## src/rtl/picorv32_bridge_pkg.sv

```systemverilog
// Shared types and constants for the PicoRV32 memory bridge and its timeout timer.
package picorv32_bridge_pkg;

   typedef enum logic [1:0] {IDLE, ISSUE, WAIT, DONE} state_t;

   localparam logic [31:0] DEFAULT_ERR_DATA = 32'hDEAD_BEEF;
   localparam int          STRB_W           = 4;

endpackage

```

## src/rtl/picorv32_bridge_timer.sv

```systemverilog
// WAIT-state watchdog: cleared by load, counts while enabled, flags the last permitted cycle.
module picorv32_bridge_timer #(
   parameter int LIMIT = 256
) (
   input  logic clk,
   input  logic reset,
   input  logic load,
   input  logic enable,
   output logic expire
);

   localparam int CW = (LIMIT > 1) ? $clog2(LIMIT) : 1;

   logic [CW-1:0] count;

   always_ff @(posedge clk) begin
      if (reset)
         count <= '0;
      else if (load)
         count <= '0;
      else if (enable && !expire)
         count <= count + CW'(1);
   end

   assign expire = enable && (count == CW'(LIMIT - 1));

endmodule

```

## src/rtl/picorv32_mem_bridge.sv

```systemverilog
// PicoRV32 native bus to word-addressed memory controller bridge with window check and error response.
// Optional response timeout enabled by defining PICORV32_BRIDGE_TIMEOUT_EN.
module picorv32_mem_bridge
   import picorv32_bridge_pkg::*;
#(
   parameter int          ADDR_WIDTH     = 10,
   parameter int          DATA_WIDTH     = 32,
   parameter logic [31:0] BASE_ADDR      = 32'h0000_0000,
   parameter logic [31:0] ERR_DATA       = DEFAULT_ERR_DATA,
   parameter int          TIMEOUT_CYCLES = 256
) (
   input  logic                  clk,
   input  logic                  reset,
   input  logic                  mem_valid,
   input  logic                  mem_instr,
   output logic                  mem_ready,
   input  logic [31:0]           mem_addr,
   input  logic [31:0]           mem_wdata,
   input  logic [STRB_W-1:0]     mem_wstrb,
   output logic [31:0]           mem_rdata,
   output logic                  cpu_wr_req,
   output logic                  cpu_rd_req,
   output logic [ADDR_WIDTH-1:0] cpu_addr,
   output logic [DATA_WIDTH-1:0] cpu_data_in,
   output logic [STRB_W-1:0]     cpu_be,
   input  logic [DATA_WIDTH-1:0] cpu_data_out,
   input  logic                  cpu_data_valid,
   input  logic                  cpu_ack,
   output logic                  bus_error
);

   localparam logic [63:0] WINDOW = 64'd4 << ADDR_WIDTH;

   if (DATA_WIDTH != 32) begin : g_bad_data_width
      $error("picorv32_mem_bridge: DATA_WIDTH must be 32");
   end
   if ((64'(BASE_ADDR) & (WINDOW - 64'd1)) != 64'd0) begin : g_bad_base
      $error("picorv32_mem_bridge: BASE_ADDR must be aligned to the window size");
   end
   if (TIMEOUT_CYCLES < 1) begin : g_bad_timeout
      $error("picorv32_mem_bridge: TIMEOUT_CYCLES must be at least 1");
   end

   state_t      state;
   logic        is_write;
   logic        instr_unused;   // kept for debug visibility only
   logic [32:0] off;
   logic        in_win;
   logic        tmo_expire;

   // Extra top bit catches addresses below the base (subtraction borrows).
   assign off    = {1'b0, mem_addr} - {1'b0, BASE_ADDR};
   assign in_win = !off[32] && ({31'd0, off} < WINDOW);

`ifdef PICORV32_BRIDGE_TIMEOUT_EN
   picorv32_bridge_timer #(
      .LIMIT (TIMEOUT_CYCLES)
   ) u_timer (
      .clk    (clk),
      .reset  (reset),
      .load   (state == ISSUE),
      .enable (state == WAIT),
      .expire (tmo_expire)
   );
`else
   assign tmo_expire = 1'b0;
`endif

   always_ff @(posedge clk) begin
      if (reset) begin
         state        <= IDLE;
         is_write     <= 1'b0;
         instr_unused <= 1'b0;
         mem_ready    <= 1'b0;
         mem_rdata    <= '0;
         cpu_wr_req   <= 1'b0;
         cpu_rd_req   <= 1'b0;
         cpu_addr     <= '0;
         cpu_data_in  <= '0;
         cpu_be       <= '0;
         bus_error    <= 1'b0;
      end else begin
         cpu_wr_req <= 1'b0;
         cpu_rd_req <= 1'b0;
         mem_ready  <= 1'b0;
         bus_error  <= 1'b0;
         unique case (state)
            IDLE: begin
               if (mem_valid) begin
                  instr_unused <= mem_instr;
                  if (in_win) begin
                     cpu_addr    <= off[ADDR_WIDTH+1:2];
                     cpu_data_in <= mem_wdata;
                     cpu_be      <= mem_wstrb;
                     is_write    <= |mem_wstrb;
                     cpu_wr_req  <= |mem_wstrb;
                     cpu_rd_req  <= ~|mem_wstrb;
                     state       <= ISSUE;
                  end else begin
                     // Out-of-window: answer directly, the controller never sees it.
                     mem_rdata <= ERR_DATA;
                     bus_error <= 1'b1;
                     mem_ready <= 1'b1;
                     state     <= DONE;
                  end
               end
            end
            ISSUE: state <= WAIT;
            WAIT: begin
               if (!is_write && cpu_data_valid) begin
                  mem_rdata <= cpu_data_out;
                  mem_ready <= 1'b1;
                  state     <= DONE;
               end else if (is_write && cpu_ack) begin
                  mem_rdata <= '0;
                  mem_ready <= 1'b1;
                  state     <= DONE;
               end else if (tmo_expire) begin
                  mem_rdata <= is_write ? 32'd0 : ERR_DATA;
                  bus_error <= 1'b1;
                  mem_ready <= 1'b1;
                  state     <= DONE;
               end
            end
            DONE: state <= IDLE;
         endcase
      end
   end

endmodule
```

## config.mk

```make
export PLATFORM = ihp-sg13g2
export DESIGN_NAME = picorv32_mem_bridge
export DESIGN_NICKNAME = d
export VERILOG_FILES = /design/src/rtl/picorv32_bridge_pkg.sv /design/src/rtl/picorv32_bridge_timer.sv /design/src/rtl/picorv32_mem_bridge.sv
export SDC_FILE = /design/constraint.sdc
export NUM_CORES = 1
export LEC_CHECK = 0
export BUFFER_PORTS_ARGS = -buffer_cell sg13g2_buf_2
export CAP_MARGIN = 20
export CORE_MARGIN = 17
export CORE_UTILIZATION = 47
export DETAILED_ROUTE_END_ITERATION = 8
export PLACE_DENSITY = 0.79
export RECOVER_POWER = 25
export SYNTH_ARGS = -nofsm -noshare
export SYNTH_HDL_FRONTEND = slang
export SYNTH_HIERARCHICAL = 1
export SYNTH_SLANG_ARGS = --single-unit
```

## constraint.sdc

```tcl
create_clock -name clk -period 1.55 [get_ports clk]
set_input_delay 0.0775 -clock clk [delete_from_list [all_inputs] [get_ports clk]]
set_output_delay 0.0775 -clock clk [all_outputs]
set_load 0.01 [all_outputs]
```

Yosys cells after proc, flatten, opt, wreduce, memory -nomap -nowiden. Cells that the tools add are included. W data, S select, Z words.

Register bits after elaboration: 85. Latch bits: 0. Memory bits (writable): 0. ROM bits: 0. Bits of input ports: 106. Output and inout port bits: 82. Word-level logic and storage cells: 47. Memories kept: 0.

Add/sub/neg operators: 0. Multiply operators: 0. Divide/modulo/power cells: 0. Magnitude comparators: 1. Equal/unequal tests: 6. Shift operators: 0. Multiplexer cells: 15. Bitwise logic cells: 3. Reduce and logical (&&, ||, !) cells: 12.

Operators by type and width (count): $mux W32 (4); $pmux W32 S2 (1); $lt A32 B13 Y1 const B (1); $mux W2 (4); $pmux W2 S4 (1); $reduce_or A4 Y1 (2); $eq A2 B2 Y1 const B (2); $mux W1 (4); $ne A2 B2 Y1 const B (2); $reduce_and A4 Y1 (1); $ne A3 B3 Y1 const B (1); $not A1 Y1 (3); $reduce_and A3 Y1 (1); $eq A2 B1 Y1 const B (1); $logic_and A1 B1 Y1 (2); $logic_not A1 Y1 (2); $logic_not A2 Y1 (1); $pmux W1 S2 (1); $reduce_and A2 Y1 (1); $reduce_bool A2 Y1 (1); $reduce_or A2 Y1 (1).

Depth between registers and ports, before layout. Gate-level depths: netlist (run 1).

Word-level depth: 4. Mapped depth: 9. Mapped depth without buffers: 5.

Worst setup path after synthesis (run 1). OpenSTA, ideal clock, no wires.

Kind: register to register. Start: reg is_write. End: reg mem_rdata[18]. Setup time: 139 ps. Data arrival time: 1006 ps. Data required time: 1411 ps. Setup slack: 405 ps. Stages on the path, launching flop included: 10. Path buffers: 4. Period minus slack after synthesis: 1145 ps. Cells stage by stage: dfrbpq_1 nor2b_2 buf_8 a21o_1 nor2b_2 buf_8 or3_1 buf_8 buf_16 a221oi_1.

Cells in the longest elaborated chain, start to end: 4. Elaborated cells on any way between the ends: 7. Classes of those cells: eq/ne: 1; mux: 2; reduce/logical: 4.

RTL lines: start, declared (RTL line picorv32_mem_bridge.sv:45) `logic is_write;`; start signal, assigned (RTL line picorv32_mem_bridge.sv:95) `is_write <= |mem_wstrb;`; $logic_not A1 Y1 (RTL line picorv32_mem_bridge.sv:110) `if (!is_write && cpu_data_valid) begin`; $logic_and A1 B1 Y1 (RTL line picorv32_mem_bridge.sv:110); $ne A3 B3 Y1 (no line) / $mux W32 (equally long branches); $reduce_and A4 Y1 (no line) / $pmux W32 S2 (equally long branches); end signal, assigned (RTL line picorv32_mem_bridge.sv:111) `mem_rdata <= cpu_data_out;`; end signal, assigned (RTL line picorv32_mem_bridge.sv:119) `mem_rdata <= is_write ? 32'd0 : ERR_DATA;`; end, declared (RTL line picorv32_mem_bridge.sv:20) `output logic [31:0] mem_rdata,`.

Several ways; a longest one is shown, not always the timed one. A chain may end at the register's enable or synchronous reset.

Final worst setup path (run 1).
Start: reg state[1]. End: reg mem_rdata[3].

Cells in the longest elaborated chain, start to end: 3. Elaborated cells on any way between the ends: 8. Classes of those cells: eq/ne: 4; mux: 1; reduce/logical: 3.

RTL lines: start, declared (RTL line picorv32_mem_bridge.sv:44) `state_t state;`; start signal, assigned (RTL line picorv32_mem_bridge.sv:71) `state <= IDLE;`; start signal, assigned (RTL line picorv32_mem_bridge.sv:98) `state <= ISSUE;`; start signal, assigned (RTL line picorv32_mem_bridge.sv:104) `state <= DONE;`; $eq A2 B2 Y1 / $logic_not A2 Y1 (equally long branches) (RTL line picorv32_mem_bridge.sv:87) `unique case (state)`; $ne A3 B3 Y1 (no line) (tied with other cells); $reduce_and A4 Y1 (no line).

Several ways; a longest one is shown, not always the timed one.

==> flow_summary_export.csv, run 1 <==
group,metric,value,unit
place,gpl.final_weighted_congestion,0.589,
critical_path,crit_arrival,1580,ps
sta,fmaxAchievable,711,MHz
die,floorplan_die_area,0.0249,mm^2
final_layout,seqCellArea,0.00416,mm^2
global_route,track_usage,0.107,
drt,route.antenna.remaining_nets,0,
global_route,grt_first_pass_wirelength,29.7,mm
sta,max_slew_margin,0.881,
sta,unrepaired_setup_endpoints_after_global_routing,"no",
sta,number_of_max_fanout_violations_in_the_final_report,1,
final_layout,area_delta_synth_final,51.4,%
critical_path,reg2reg_slack,140,ps
yosys,synthFlopType,"sg13g2_dfrbpq_1",
final_layout,final_cell_mix,"sg13g2_buf_2, sg13g2_nand2_1, sg13g2_buf_1, sg13g2_dfrbpq_1, sg13g2_tiehi",
yosys,post_synth_instance_area,0.00721,mm^2
power_and_ir_drop,switching_share,0.173,
clocking,clock_latency,330,ps
global_route,grt_start_max_net_pins,17,
clocking,cts_setup_buffers,0,
power_and_ir_drop,power.density_cell_area,461,mW/mm^2
place,port-buffer-count,184,
critical_path,cp.required,1720,ps
critical_path,end_kind,"flop",
sta,fin_crit_sh,0.908,
place,hpwlAfterDp,14.5,mm
die,die_w,158,um
final_layout,multi_input_area,0.00250,mm^2
outcome,run_status,"complete, but fails checks",
global_route,grt_remaining_overflow,0,
flow_run,drv_cap,0,
clocking,postCtsResizedCells,0,
clocking,clock_path_buffers,2,
drt,vias,4146,
final_layout,layout.cells.most_common,"sg13g2_buf_2",
die,die_height,158,um
critical_path,timing.critical_path.fanout_max,8,
power_and_ir_drop,leakagePower,330,nW
clocking,tritoncts,"done",
outcome,violations,"max-fanout violations",
yosys,postSynthAreaPerCell,18.2,um^2
drt,first_pass_iters,4,
global_route,number_of_global_route_vias_before_repair,4127,
clocking,clock_pin_slew_on_the_worst_setup_and_hold_paths,40,ps
critical_path,critPathKind,"reg2reg",
final_layout,layout_cell_share_with_drive_strength_beyond_1,0.227,
yosys,yosys_register_bits,85,
power_and_ir_drop,seq_power_share,0.619,
sta,tightest_slew,299,ps
die,well_tap_count,0,
clocking,holdBufCountCts,72,
die,starting_density_of_the_core,0.483,
die,floorplan.io_pins,188,
sta,final-setup-viol-count,0,
min_path,holdCritPathClass,"in2reg",
yosys,synth-seq-area-share,0.577,
sta,timing.final.crit_period,1410,ps
yosys,synth-warning-count,3,
final_layout,final_layout_net_count,876,
power_and_ir_drop,power.share.combinational,0.109,
sta,timing_hold_violations_final,0,
final_layout,fin_area,0.0109,mm^2
global_route,antenna_found_initial,0,
drt,routedWlPerCell,25.8,um
yosys,netlist_instances,396,
critical_path,timing.critical_path.from_type,"flop",
die,coreArea,0.0149,mm^2
die,num_rows,32,
clocking,tritoncts.num_buffers,17,
final_layout,filler_cell_count,677,
drt,drcViolationCount,0,
final_layout,num_antenna_cells,0,
drt,drtIter0Drc,225,
power_and_ir_drop,clock_power_share,0.272,
sta,tns,0,ps
power_and_ir_drop,p_int,0.00416,W
yosys,synth_cell_type_count,29,
place,detailed_place.area,0.00936,mm^2
drt,wirelength,20.1,mm
power_and_ir_drop,power.switching,0.000868,W
sta,timing.clock.skew,4.64,ps
sta,slew_viol_final,0,
clocking,ctsHtreeMaxLevel,4,
drt,drt-vias-per-instance,5.32,
power_and_ir_drop,vdd_ir_drop_max,8210,uV
clocking,cts.sink_count,85,
clocking,clock-root-buffer,"sg13g2_buf_4",
==> cell type report <==
type,count,area share
timing repair buffer,309,0.291
clock inverter,11,0.00548
sequential,85,0.381
clock buffer,17,0.0359
inverter,1,0.000499
tie,85,0.0565
multi-input combinational,271,0.229
==> synthesized netlist by cell type (3+ instances only) <==
library cell	count	area (um^2)
sg13g2_a221oi_1	24	348
sg13g2_nor4_2	5	109
sg13g2_nor2_1	5	36.3
sg13g2_nor3_1	28	254
sg13g2_buf_2	8	72.6
sg13g2_dlygate4sd2_1	4	58.1
sg13g2_a21oi_1	71	644
sg13g2_buf_1	16	116
sg13g2_and2_1	3	27.2
sg13g2_buf_8	4	94.3
sg13g2_dfrbpq_1	85	4160
sg13g2_nand2_1	100	726
sg13g2_buf_16	3	136
sg13g2_nand2b_1	10	90.7
sg13g2_or3_1	3	38.1
sg13g2_o21ai_1	9	81.6
==> layer usage <==
layer	wire [um]	up-vias	GRT usage	share of wire
Metal5	0	-	0	0
Metal1	-	2122	-	-
Metal4	664	0	0	0.033
Metal3	7860	126	0.143	0.39
Metal2	11600	1898	0.303	0.58
==> registers in the layout, indices dropped and copies added (netlist names) <==
register / count
state: 2
cpu_be: 4
cpu_wr_req: 1
cpu_rd_req: 1
mem_ready: 1
is_write: 1
cpu_data_in: 32
bus_error: 1
mem_rdata: 32
cpu_addr: 10
==> stage by stage <==
stage / instances / setup slack (ps) / hold WS [ps] / total power (W) / utilization
after floorplan: 480 / 405 / 173 / 0.00340 / -
after global placement: 678 / 191 / 238 / 0.00355 / 0.627
after detailed placement: 678 / 147 / 243 / 0.00357 / 0.627
after CTS: 778 / 170 / 0.122 / 0.00505 / 0.736
after global routing: 779 / 9.87 / 10.6 / 0.00520 / 0.732
final: 779 / 143 / 9.49 / 0.00503 / 0.732
==> critical path: stages, from the launching register on <==
cell             delay [ps]
sg13g2_dfrbpq_1         210
sg13g2_nor2_2            90
sg13g2_nand2_2          120
sg13g2_nor2b_1          140
sg13g2_buf_1            150
sg13g2_buf_1            140
sg13g2_buf_1            180
sg13g2_nor3_1            60
sg13g2_a221oi_1         150
==> final timing paths <==
kind	startpoint	to	cells after the start
worst min register to register	cpu_addr[6]$_SDFFE_PP0P_	cpu_addr[6]$_SDFFE_PP0P_	2
worst max-delay path	state[1]$_SDFFE_PP0P_	mem_rdata[3]$_SDFFE_PP0P_	8
worst min-delay path	cpu_data_out[18]	mem_rdata[18]$_SDFFE_PP0P_	3
worst max register to register	state[1]$_SDFFE_PP0P_	mem_rdata[3]$_SDFFE_PP0P_	8
==> logic make-up after synthesis <==
group | count (synthesis) | synth area share
compound gates | 106 | 0.152
simple gates | 164 | 0.194
flops | 85 | 0.577
buf+inv | 39 | 0.0730
mux | 1 | 0.00252
other cells | 1 | 0.00101
==> power by group through the flow <==
stage	logic, W	registers (W)	clock network [W]
after floorplan	0.000248	0.00315	0
after global placement	0.000409	0.00314	0
after detailed placement	0.000426	0.00314	0
after CTS	0.000539	0.00311	0.00140
after global routing	0.000593	0.00312	0.00148
final	0.000546	0.00311	0.00137
Note: power is estimated with default switching activity, not from simulation.
==> inputs of run 2 (changes only) <==
- ABC_AREA: unset -> 1
- BUFFER_PORTS_ARGS: -buffer_cell sg13g2_buf_2 -> -buffer_cell sg13g2_buf_4
==> run 2 against run 1 <==
Compared with the run above:
- largest power group unchanged
- maximum frequency up 2.8%
- critical path type unchanged
- die area up 2.8%
- critical path depth down 1
- combinational power up 38%
- worst hold slack better by 11 ps
- setup slack better by 38 ps
- the run still ends with max-fanout violations unresolved
- via count up 4.9%
- sequential share of layout area down 3.3 points
==> flow_summary_export.csv, run 2 <==
group,metric,value,unit
yosys,yosys_register_bits,85,
sta,slew_viol_final,0,
sta,final-setup-viol-count,0,
sta,max_slew_margin,0.853,
yosys,synth.largest_area_cell,"sg13g2_dfrbpq_1",
sta,tns,0,ps
clocking,ctsHtreeMaxLevel,4,
final_layout,finalCoreUtilization,0.786,
final_layout,final_cell_mix,"sg13g2_buf_4, sg13g2_nor2_1, sg13g2_dfrbpq_1, sg13g2_tiehi, sg13g2_nand2_1",
min_path,min_path_cells,4,
yosys,post_synth_most_frequent_cells,"sg13g2_nor2_1, sg13g2_dfrbpq_1, sg13g2_nand2_1",
sta,timing_hold_violations_final,0,
yosys,netlist_instances,500,
final_layout,area_delta_synth_final,60.1,%
global_route,grt_util_metal3,0.145,
critical_path,crit_arrival,1580,ps
critical_path,worst_r2r_endpoint,"cpu_data_in[7]$_SDFFE_PP0P_",
yosys,synth-seq-area-share,0.557,
die,coreArea,0.0152,mm^2
drt,detailroute.wirelength.metal3,7.77,mm
die,num_rows,32,
drt,vias,4349,
die,starting_density_of_the_core,0.491,
global_route,grt_first_pass_wirelength,31.0,mm
drt,first_pass_iters,4,
critical_path,critPathKind,"reg2reg",
critical_path,timing.critical_path.from_type,"flop",
drt,metal2_length,12.0,mm
sta,tightest_slew,368,ps
flow_run,drv_cap,0,
clocking,postCtsResizedCells,0,
min_path,holdCritPathClass,"in2reg",
final_layout,layout.cells.most_common,"sg13g2_buf_4",
clocking,clock_pin_slew_on_the_worst_setup_and_hold_paths,40,ps
final_layout,layout_cell_share_with_drive_strength_beyond_1,0.193,
final_layout,final_layout_net_count,964,
global_route,metal4_usage,0.00158,
sta,timing.final.crit_period,1370,ps
clocking,cts.sink_count,85,
power_and_ir_drop,power.density_cell_area,443,mW/mm^2
critical_path,worstReg2RegStart,"state[1]$_SDFFE_PP0P_",
yosys,synth_cell_type_count,20,
min_path,holdPathEnd,"state[1]$_SDFFE_PP0P_",
critical_path,reg2reg_slack,180,ps
place,hpwlAfterDp,15.1,mm
global_route,grt_start_max_net_pins,17,
drt,drcViolationCount,0,
critical_path,cp.required,1760,ps
sta,timing.clock.skew,4.94,ps
global_route,track_usage,0.107,
sta,unrepaired_setup_endpoints_after_global_routing,"no",
global_route,grt_util_metal2,0.303,
yosys,synth_top_area_share,0.557,
die,die_w,160,um
drt,routedWlPerCell,23.4,um
drt,drtIter0Drc,331,
power_and_ir_drop,p_total,0.00530,W
global_route,grt_remaining_overflow,0,
critical_path,rr_worst_depth,7,
final_layout,num_antenna_cells,0,
min_path,hold_path.startpoint,"mem_valid",
sta,number_of_max_fanout_violations_in_the_final_report,1,
drt,wl_metal4,488,um
drt,drt-vias-per-instance,5.02,
global_route,number_of_global_route_vias_before_repair,4431,
power_and_ir_drop,leakagePower,297,nW
sta,fmaxAchievable,730,MHz
clocking,clock_latency,330,ps
yosys,synth.area.top_cells,"sg13g2_dfrbpq_1, sg13g2_nor2_1, sg13g2_nand2_1",
yosys,post_synth_instance_area,0.00747,mm^2
global_route,global_route.peak_usage_layer,"Metal2",
yosys,synthFlopType,"sg13g2_dfrbpq_1",
global_route,antenna_found_initial,0,
drt,wirelength,20.3,mm
yosys,synthMostInstantiatedCell,"sg13g2_nor2_1",
clocking,tritoncts.num_buffers,17,
clocking,tritoncts,"done",
die,floorplan.io_pins,188,
die,die_height,160,um
die,floorplan_die_area,0.0256,mm^2
clocking,clock_path_buffers,2,
final_layout,biggestRegsByFlops,"cpu_data_in x32, mem_rdata x32, cpu_addr x10",
critical_path,end_kind,"flop",
yosys,postSynthAreaPerCell,14.9,um^2
yosys,synth-warning-count,3,
place,port-buffer-count,184,
drt,route.antenna.remaining_nets,0,
outcome,run_status,"complete, but fails checks",
outcome,violations,"max-fanout violations",
sta,fin_crit_sh,0.883,
die,well_tap_count,0,
critical_path,timing.critical_path.fanout_max,8,
place,gpl.final_weighted_congestion,0.567,
clocking,clock-root-buffer,"sg13g2_buf_4",
power_and_ir_drop,vdd_ir_drop_max,8690,uV
run 2: what timing repair did:
item                                    4_1_cts  5_1_grt
endpoints found under the hold margin        55        0
setup buffers                                 0        0
hold buffers                                 55        0
endpoints found under the setup margin        0        0
run 2: critical path, cell delays in order (launching register included):
cell             delay (ps)
sg13g2_dfrbpq_1         210
sg13g2_nor3_1           170
sg13g2_nor2b_2          230
sg13g2_inv_1            210
sg13g2_buf_1            120
sg13g2_buf_1            150
sg13g2_nor2_1           100
sg13g2_nor3_1            60
run 2: how the worst max path moves through the flow:
| stage | from | to | slack (ps) | cells past startpoint |
|---|---|---|---|---|
| detailed placement | mem_addr[20] | cpu_addr[8]$_SDFFE_PP0P_ | 80 | 11 |
| finish | state[1]$_SDFFE_PP0P_ | cpu_data_in[7]$_SDFFE_PP0P_ | 180 | 7 |
| global route | state[1]$_SDFFE_PP0P_ | cpu_data_in[7]$_SDFFE_PP0P_ | 40 | 7 |
| floorplan | state[0]$_SDFFE_PP0P_ | mem_rdata[0]$_SDFFE_PP0P_ | 550 | 8 |
| global placement | mem_addr[20] | cpu_be[0]$_SDFFE_PP0P_ | 170 | 10 |
| CTS | state[1]$_SDFFE_PP0P_ | cpu_addr[8]$_SDFFE_PP0P_ | 180 | 7 |
run 2: cells by family after synthesis:
| family | count (synthesis) | share of synthesized area |
|---|---|---|
| AOI/OAI and AO/OA | 31 | 0.0381 |
| DFF | 85 | 0.557 |
| buffers and inverters | 74 | 0.0726 |
| and+or+nand+nor | 309 | 0.331 |
| other | 1 | 0.000972 |
run 2: metrics by stage:
step / hold slack, ps / cell area, um^2 / worst slack (ps) / instances
after global placement: 236 / 10800 / 174 / 783
after detailed placement: 235 / 10800 / 77.8 / 784
after CTS: 4.22 / 12200 / 182 / 867
final: 20.8 / 12000 / 181 / 867
after global routing: 9.30 / 12000 / 41.3 / 867
after floorplan: 195 / 8080 / 548 / 584
run 2: routing by layer:
metal | share of wire | vias to the layer above
Metal5 | 0 | -
Metal4 | 0.024 | 0
Metal3 | 0.38 | 90
Metal2 | 0.59 | 1977
Metal1 | - | 2282
run 2: power by group:
part / internal [W] / switching (W) / total [W]
Sequential: 0.00312 / 0.0000409 / 0.00316
Combinational: 0.000411 / 0.000342 / 0.000753
Clock: 0.000799 / 0.000582 / 0.00138
Total: 0.00433 / 0.000965 / 0.00530
run 2: cell type report:
class / count / area (um^2)
clock buffer: 17 / 392
clock inverter: 11 / 59.9
sequential: 85 / 4160
timing repair buffer: 288 / 3750
inverter: 41 / 223
fill: 667 / 3250
tie: 85 / 617
multi-input combinational: 340 / 2760
==> inputs of run 3 (changes only) <==
--- a/config.mk
+++ b/config.mk
@@ -12,5 +12,5 @@
 export CORE_UTILIZATION = 47
 export DETAILED_ROUTE_END_ITERATION = 8
-export PLACE_DENSITY = 0.79
+export PLACE_DENSITY = 0.78
 export RECOVER_POWER = 25
 export SYNTH_ARGS = -nofsm -noshare
==> constraint.sdc (replaced) <==
create_clock -name clk -period 1.6 [get_ports clk]
set_input_delay 0.24 -clock clk [delete_from_list [all_inputs] [get_ports clk]]
set_output_delay 0.24 -clock clk [all_outputs]
set_load 0.01 [all_outputs]
==> run 3 against run 2 <==
Compared with the run above:
- largest power group unchanged
- die area did not move
- highest routed layer unchanged
- first-iteration DRC count fell by 27%
- global-route usage fell by 1.1 points
- the flow still finishes with violations (max-fanout violations)
==> flow_summary_export.csv, run 3 (synthesis gave the netlist of run 2 again) <==
group,metric,value,unit
place,port-buffer-count,184,
power_and_ir_drop,leakagePower,334,nW
drt,route.antenna.remaining_nets,0,
critical_path,crit_arrival,1510,ps
sta,fin_worst_hold_slack,65.5,ps
die,well_tap_count,0,
global_route,grt_first_pass_wirelength,28.0,mm
drt,drt-vias-per-instance,4.85,
outcome,violations,"max-fanout violations",
clocking,tritoncts,"done",
min_path,holdCritPathClass,"in2reg",
global_route,number_of_global_route_vias_before_repair,4177,
sta,unrepaired_setup_endpoints_after_global_routing,"no",
clocking,cts_setup_buffers,0,
global_route,antenna_found_initial,0,
critical_path,timing.critical_path.fanout_max,8,
sta,tns,0,ps
sta,fmaxAchievable,766,MHz
drt,routedWlPerCell,22.1,um
clocking,cts.sink_count,85,
sta,timing.final.crit_period,1300,ps
clocking,tritoncts.num_buffers,17,
sta,timing.clock.skew,3.82,ps
die,starting_density_of_the_core,0.491,
drt,drtIter0Drc,241,
place,hpwlAfterDp,15.0,mm
global_route,grt_start_max_net_pins,17,
sta,number_of_max_fanout_violations_in_the_final_report,1,
die,num_rows,32,
sta,max_slew_margin,0.823,
drt,detailroute.wirelength.metal3,7.42,mm
global_route,track_usage,0.0961,
critical_path,cp.required,1810,ps
sta,slew_viol_final,0,
sta,tightest_slew,443,ps
sta,fin_crit_sh,0.815,
die,floorplan.io_pins,188,
die,die_height,160,um
sta,timing_hold_violations_final,0,
final_layout,biggestRegsByFlops,"cpu_data_in x32, mem_rdata x32, cpu_addr x10",
clocking,holdBufCountCts,0,
die,die_w,160,um
final_layout,layout.cells.most_common,"sg13g2_buf_4",
critical_path,timing.critical_path.from_type,"flop",
sta,final-setup-viol-count,0,
place,gpl.final_weighted_congestion,0.574,
outcome,run_status,"complete, but fails checks",
clocking,clock_path_buffers,2,
final_layout,layout_cell_share_with_drive_strength_beyond_1,0.205,
final_layout,final_cell_mix,"sg13g2_buf_4, sg13g2_nor2_1, sg13g2_dfrbpq_1, sg13g2_tiehi, sg13g2_nand2_1",
power_and_ir_drop,vdd_ir_drop_max,11100,uV
critical_path,critPathKind,"reg2reg",
drt,wirelength,18.0,mm
drt,metal2_length,10.3,mm
clocking,clock_pin_slew_on_the_worst_setup_and_hold_paths,40,ps
clocking,clock_latency,330,ps
drt,first_pass_iters,4,
final_layout,num_antenna_cells,0,
final_layout,final_layout_net_count,912,
power_and_ir_drop,power.density_cell_area,454,mW/mm^2
global_route,grt_remaining_overflow,0,
die,coreArea,0.0152,mm^2
die,floorplan_die_area,0.0256,mm^2
drt,vias,3953,
clocking,postCtsResizedCells,0,
drt,drcViolationCount,0,
drt,wl_metal4,268,um
clocking,clock-root-buffer,"sg13g2_buf_4",
final_layout,area_delta_synth_final,48.6,%
flow_run,drv_cap,0,
critical_path,end_kind,"flop",
clocking,ctsHtreeMaxLevel,4,
## run 3: cell types whose count changed in the layout (fill, tap and decap cells not counted), sizes merged
cell	previous run	this run
dlygate4sd3	55	0
buf	237	238
dlygate4sd2	13	15
## run 3: worst paths after layout
check	cells after the start	startpoint	to	slack, ps
worst max-delay path	10	is_write$_SDFFE_PP0P_	mem_rdata[23]$_SDFFE_PP0P_	300
worst min-delay path	2	reset	cpu_data_in[24]$_SDFFE_PP0P_	70
worst max register to register	10	is_write$_SDFFE_PP0P_	mem_rdata[23]$_SDFFE_PP0P_	300
worst min register to register	2	cpu_data_in[26]$_SDFFE_PP0P_	cpu_data_in[26]$_SDFFE_PP0P_	310
## run 3: through the flow
step                      worst slack, ps  cells  instance area [um^2]  total power [W]   util
after CTS                             293    815                 11300          0.00511  0.742
after floorplan                       491    584                  8080          0.00340      -
after global routing                  167    815                 11100          0.00524  0.730
after global placement                142    787                 10800          0.00374  0.712
after detailed placement              132    787                 10800          0.00376  0.712
final                                 295    815                 11100          0.00504  0.730
## run 3: worst max-delay path, stage by stage, from the launching register on
cell and delay (ps):
sg13g2_dfrbpq_1 190, sg13g2_inv_1 40, sg13g2_nand2_1 60, sg13g2_inv_1 120, sg13g2_a21o_1 120, sg13g2_nand2_1 130
sg13g2_buf_2 160, sg13g2_buf_1 160, sg13g2_nand3_1 80, sg13g2_nand2_1 50, sg13g2_nor2b_1 70
## run 3: layer usage
metal / up-vias / global-route usage / part of all wire
Metal5: - / 0 / 0
Metal4: 0 / 0 / 0.015
Metal3: 66 / 0.144 / 0.41
Metal2: 1719 / 0.253 / 0.57
Metal1: 2168 / - / -
## run 3: layout make-up
class / count / area (um^2)
sequential: 85 / 4160
fill: 731 / 4110
timing repair buffer: 236 / 2890
multi-input combinational: 340 / 2760
tie: 85 / 617
clock buffer: 17 / 392
inverter: 41 / 223
clock inverter: 11 / 59.9
## run 3: where the power goes
group / internal, W / switching, W / total, W
registers: 0.00303 / 0.0000397 / 0.00306
clock network: 0.000774 / 0.000568 / 0.00134
logic: 0.000326 / 0.000308 / 0.000634
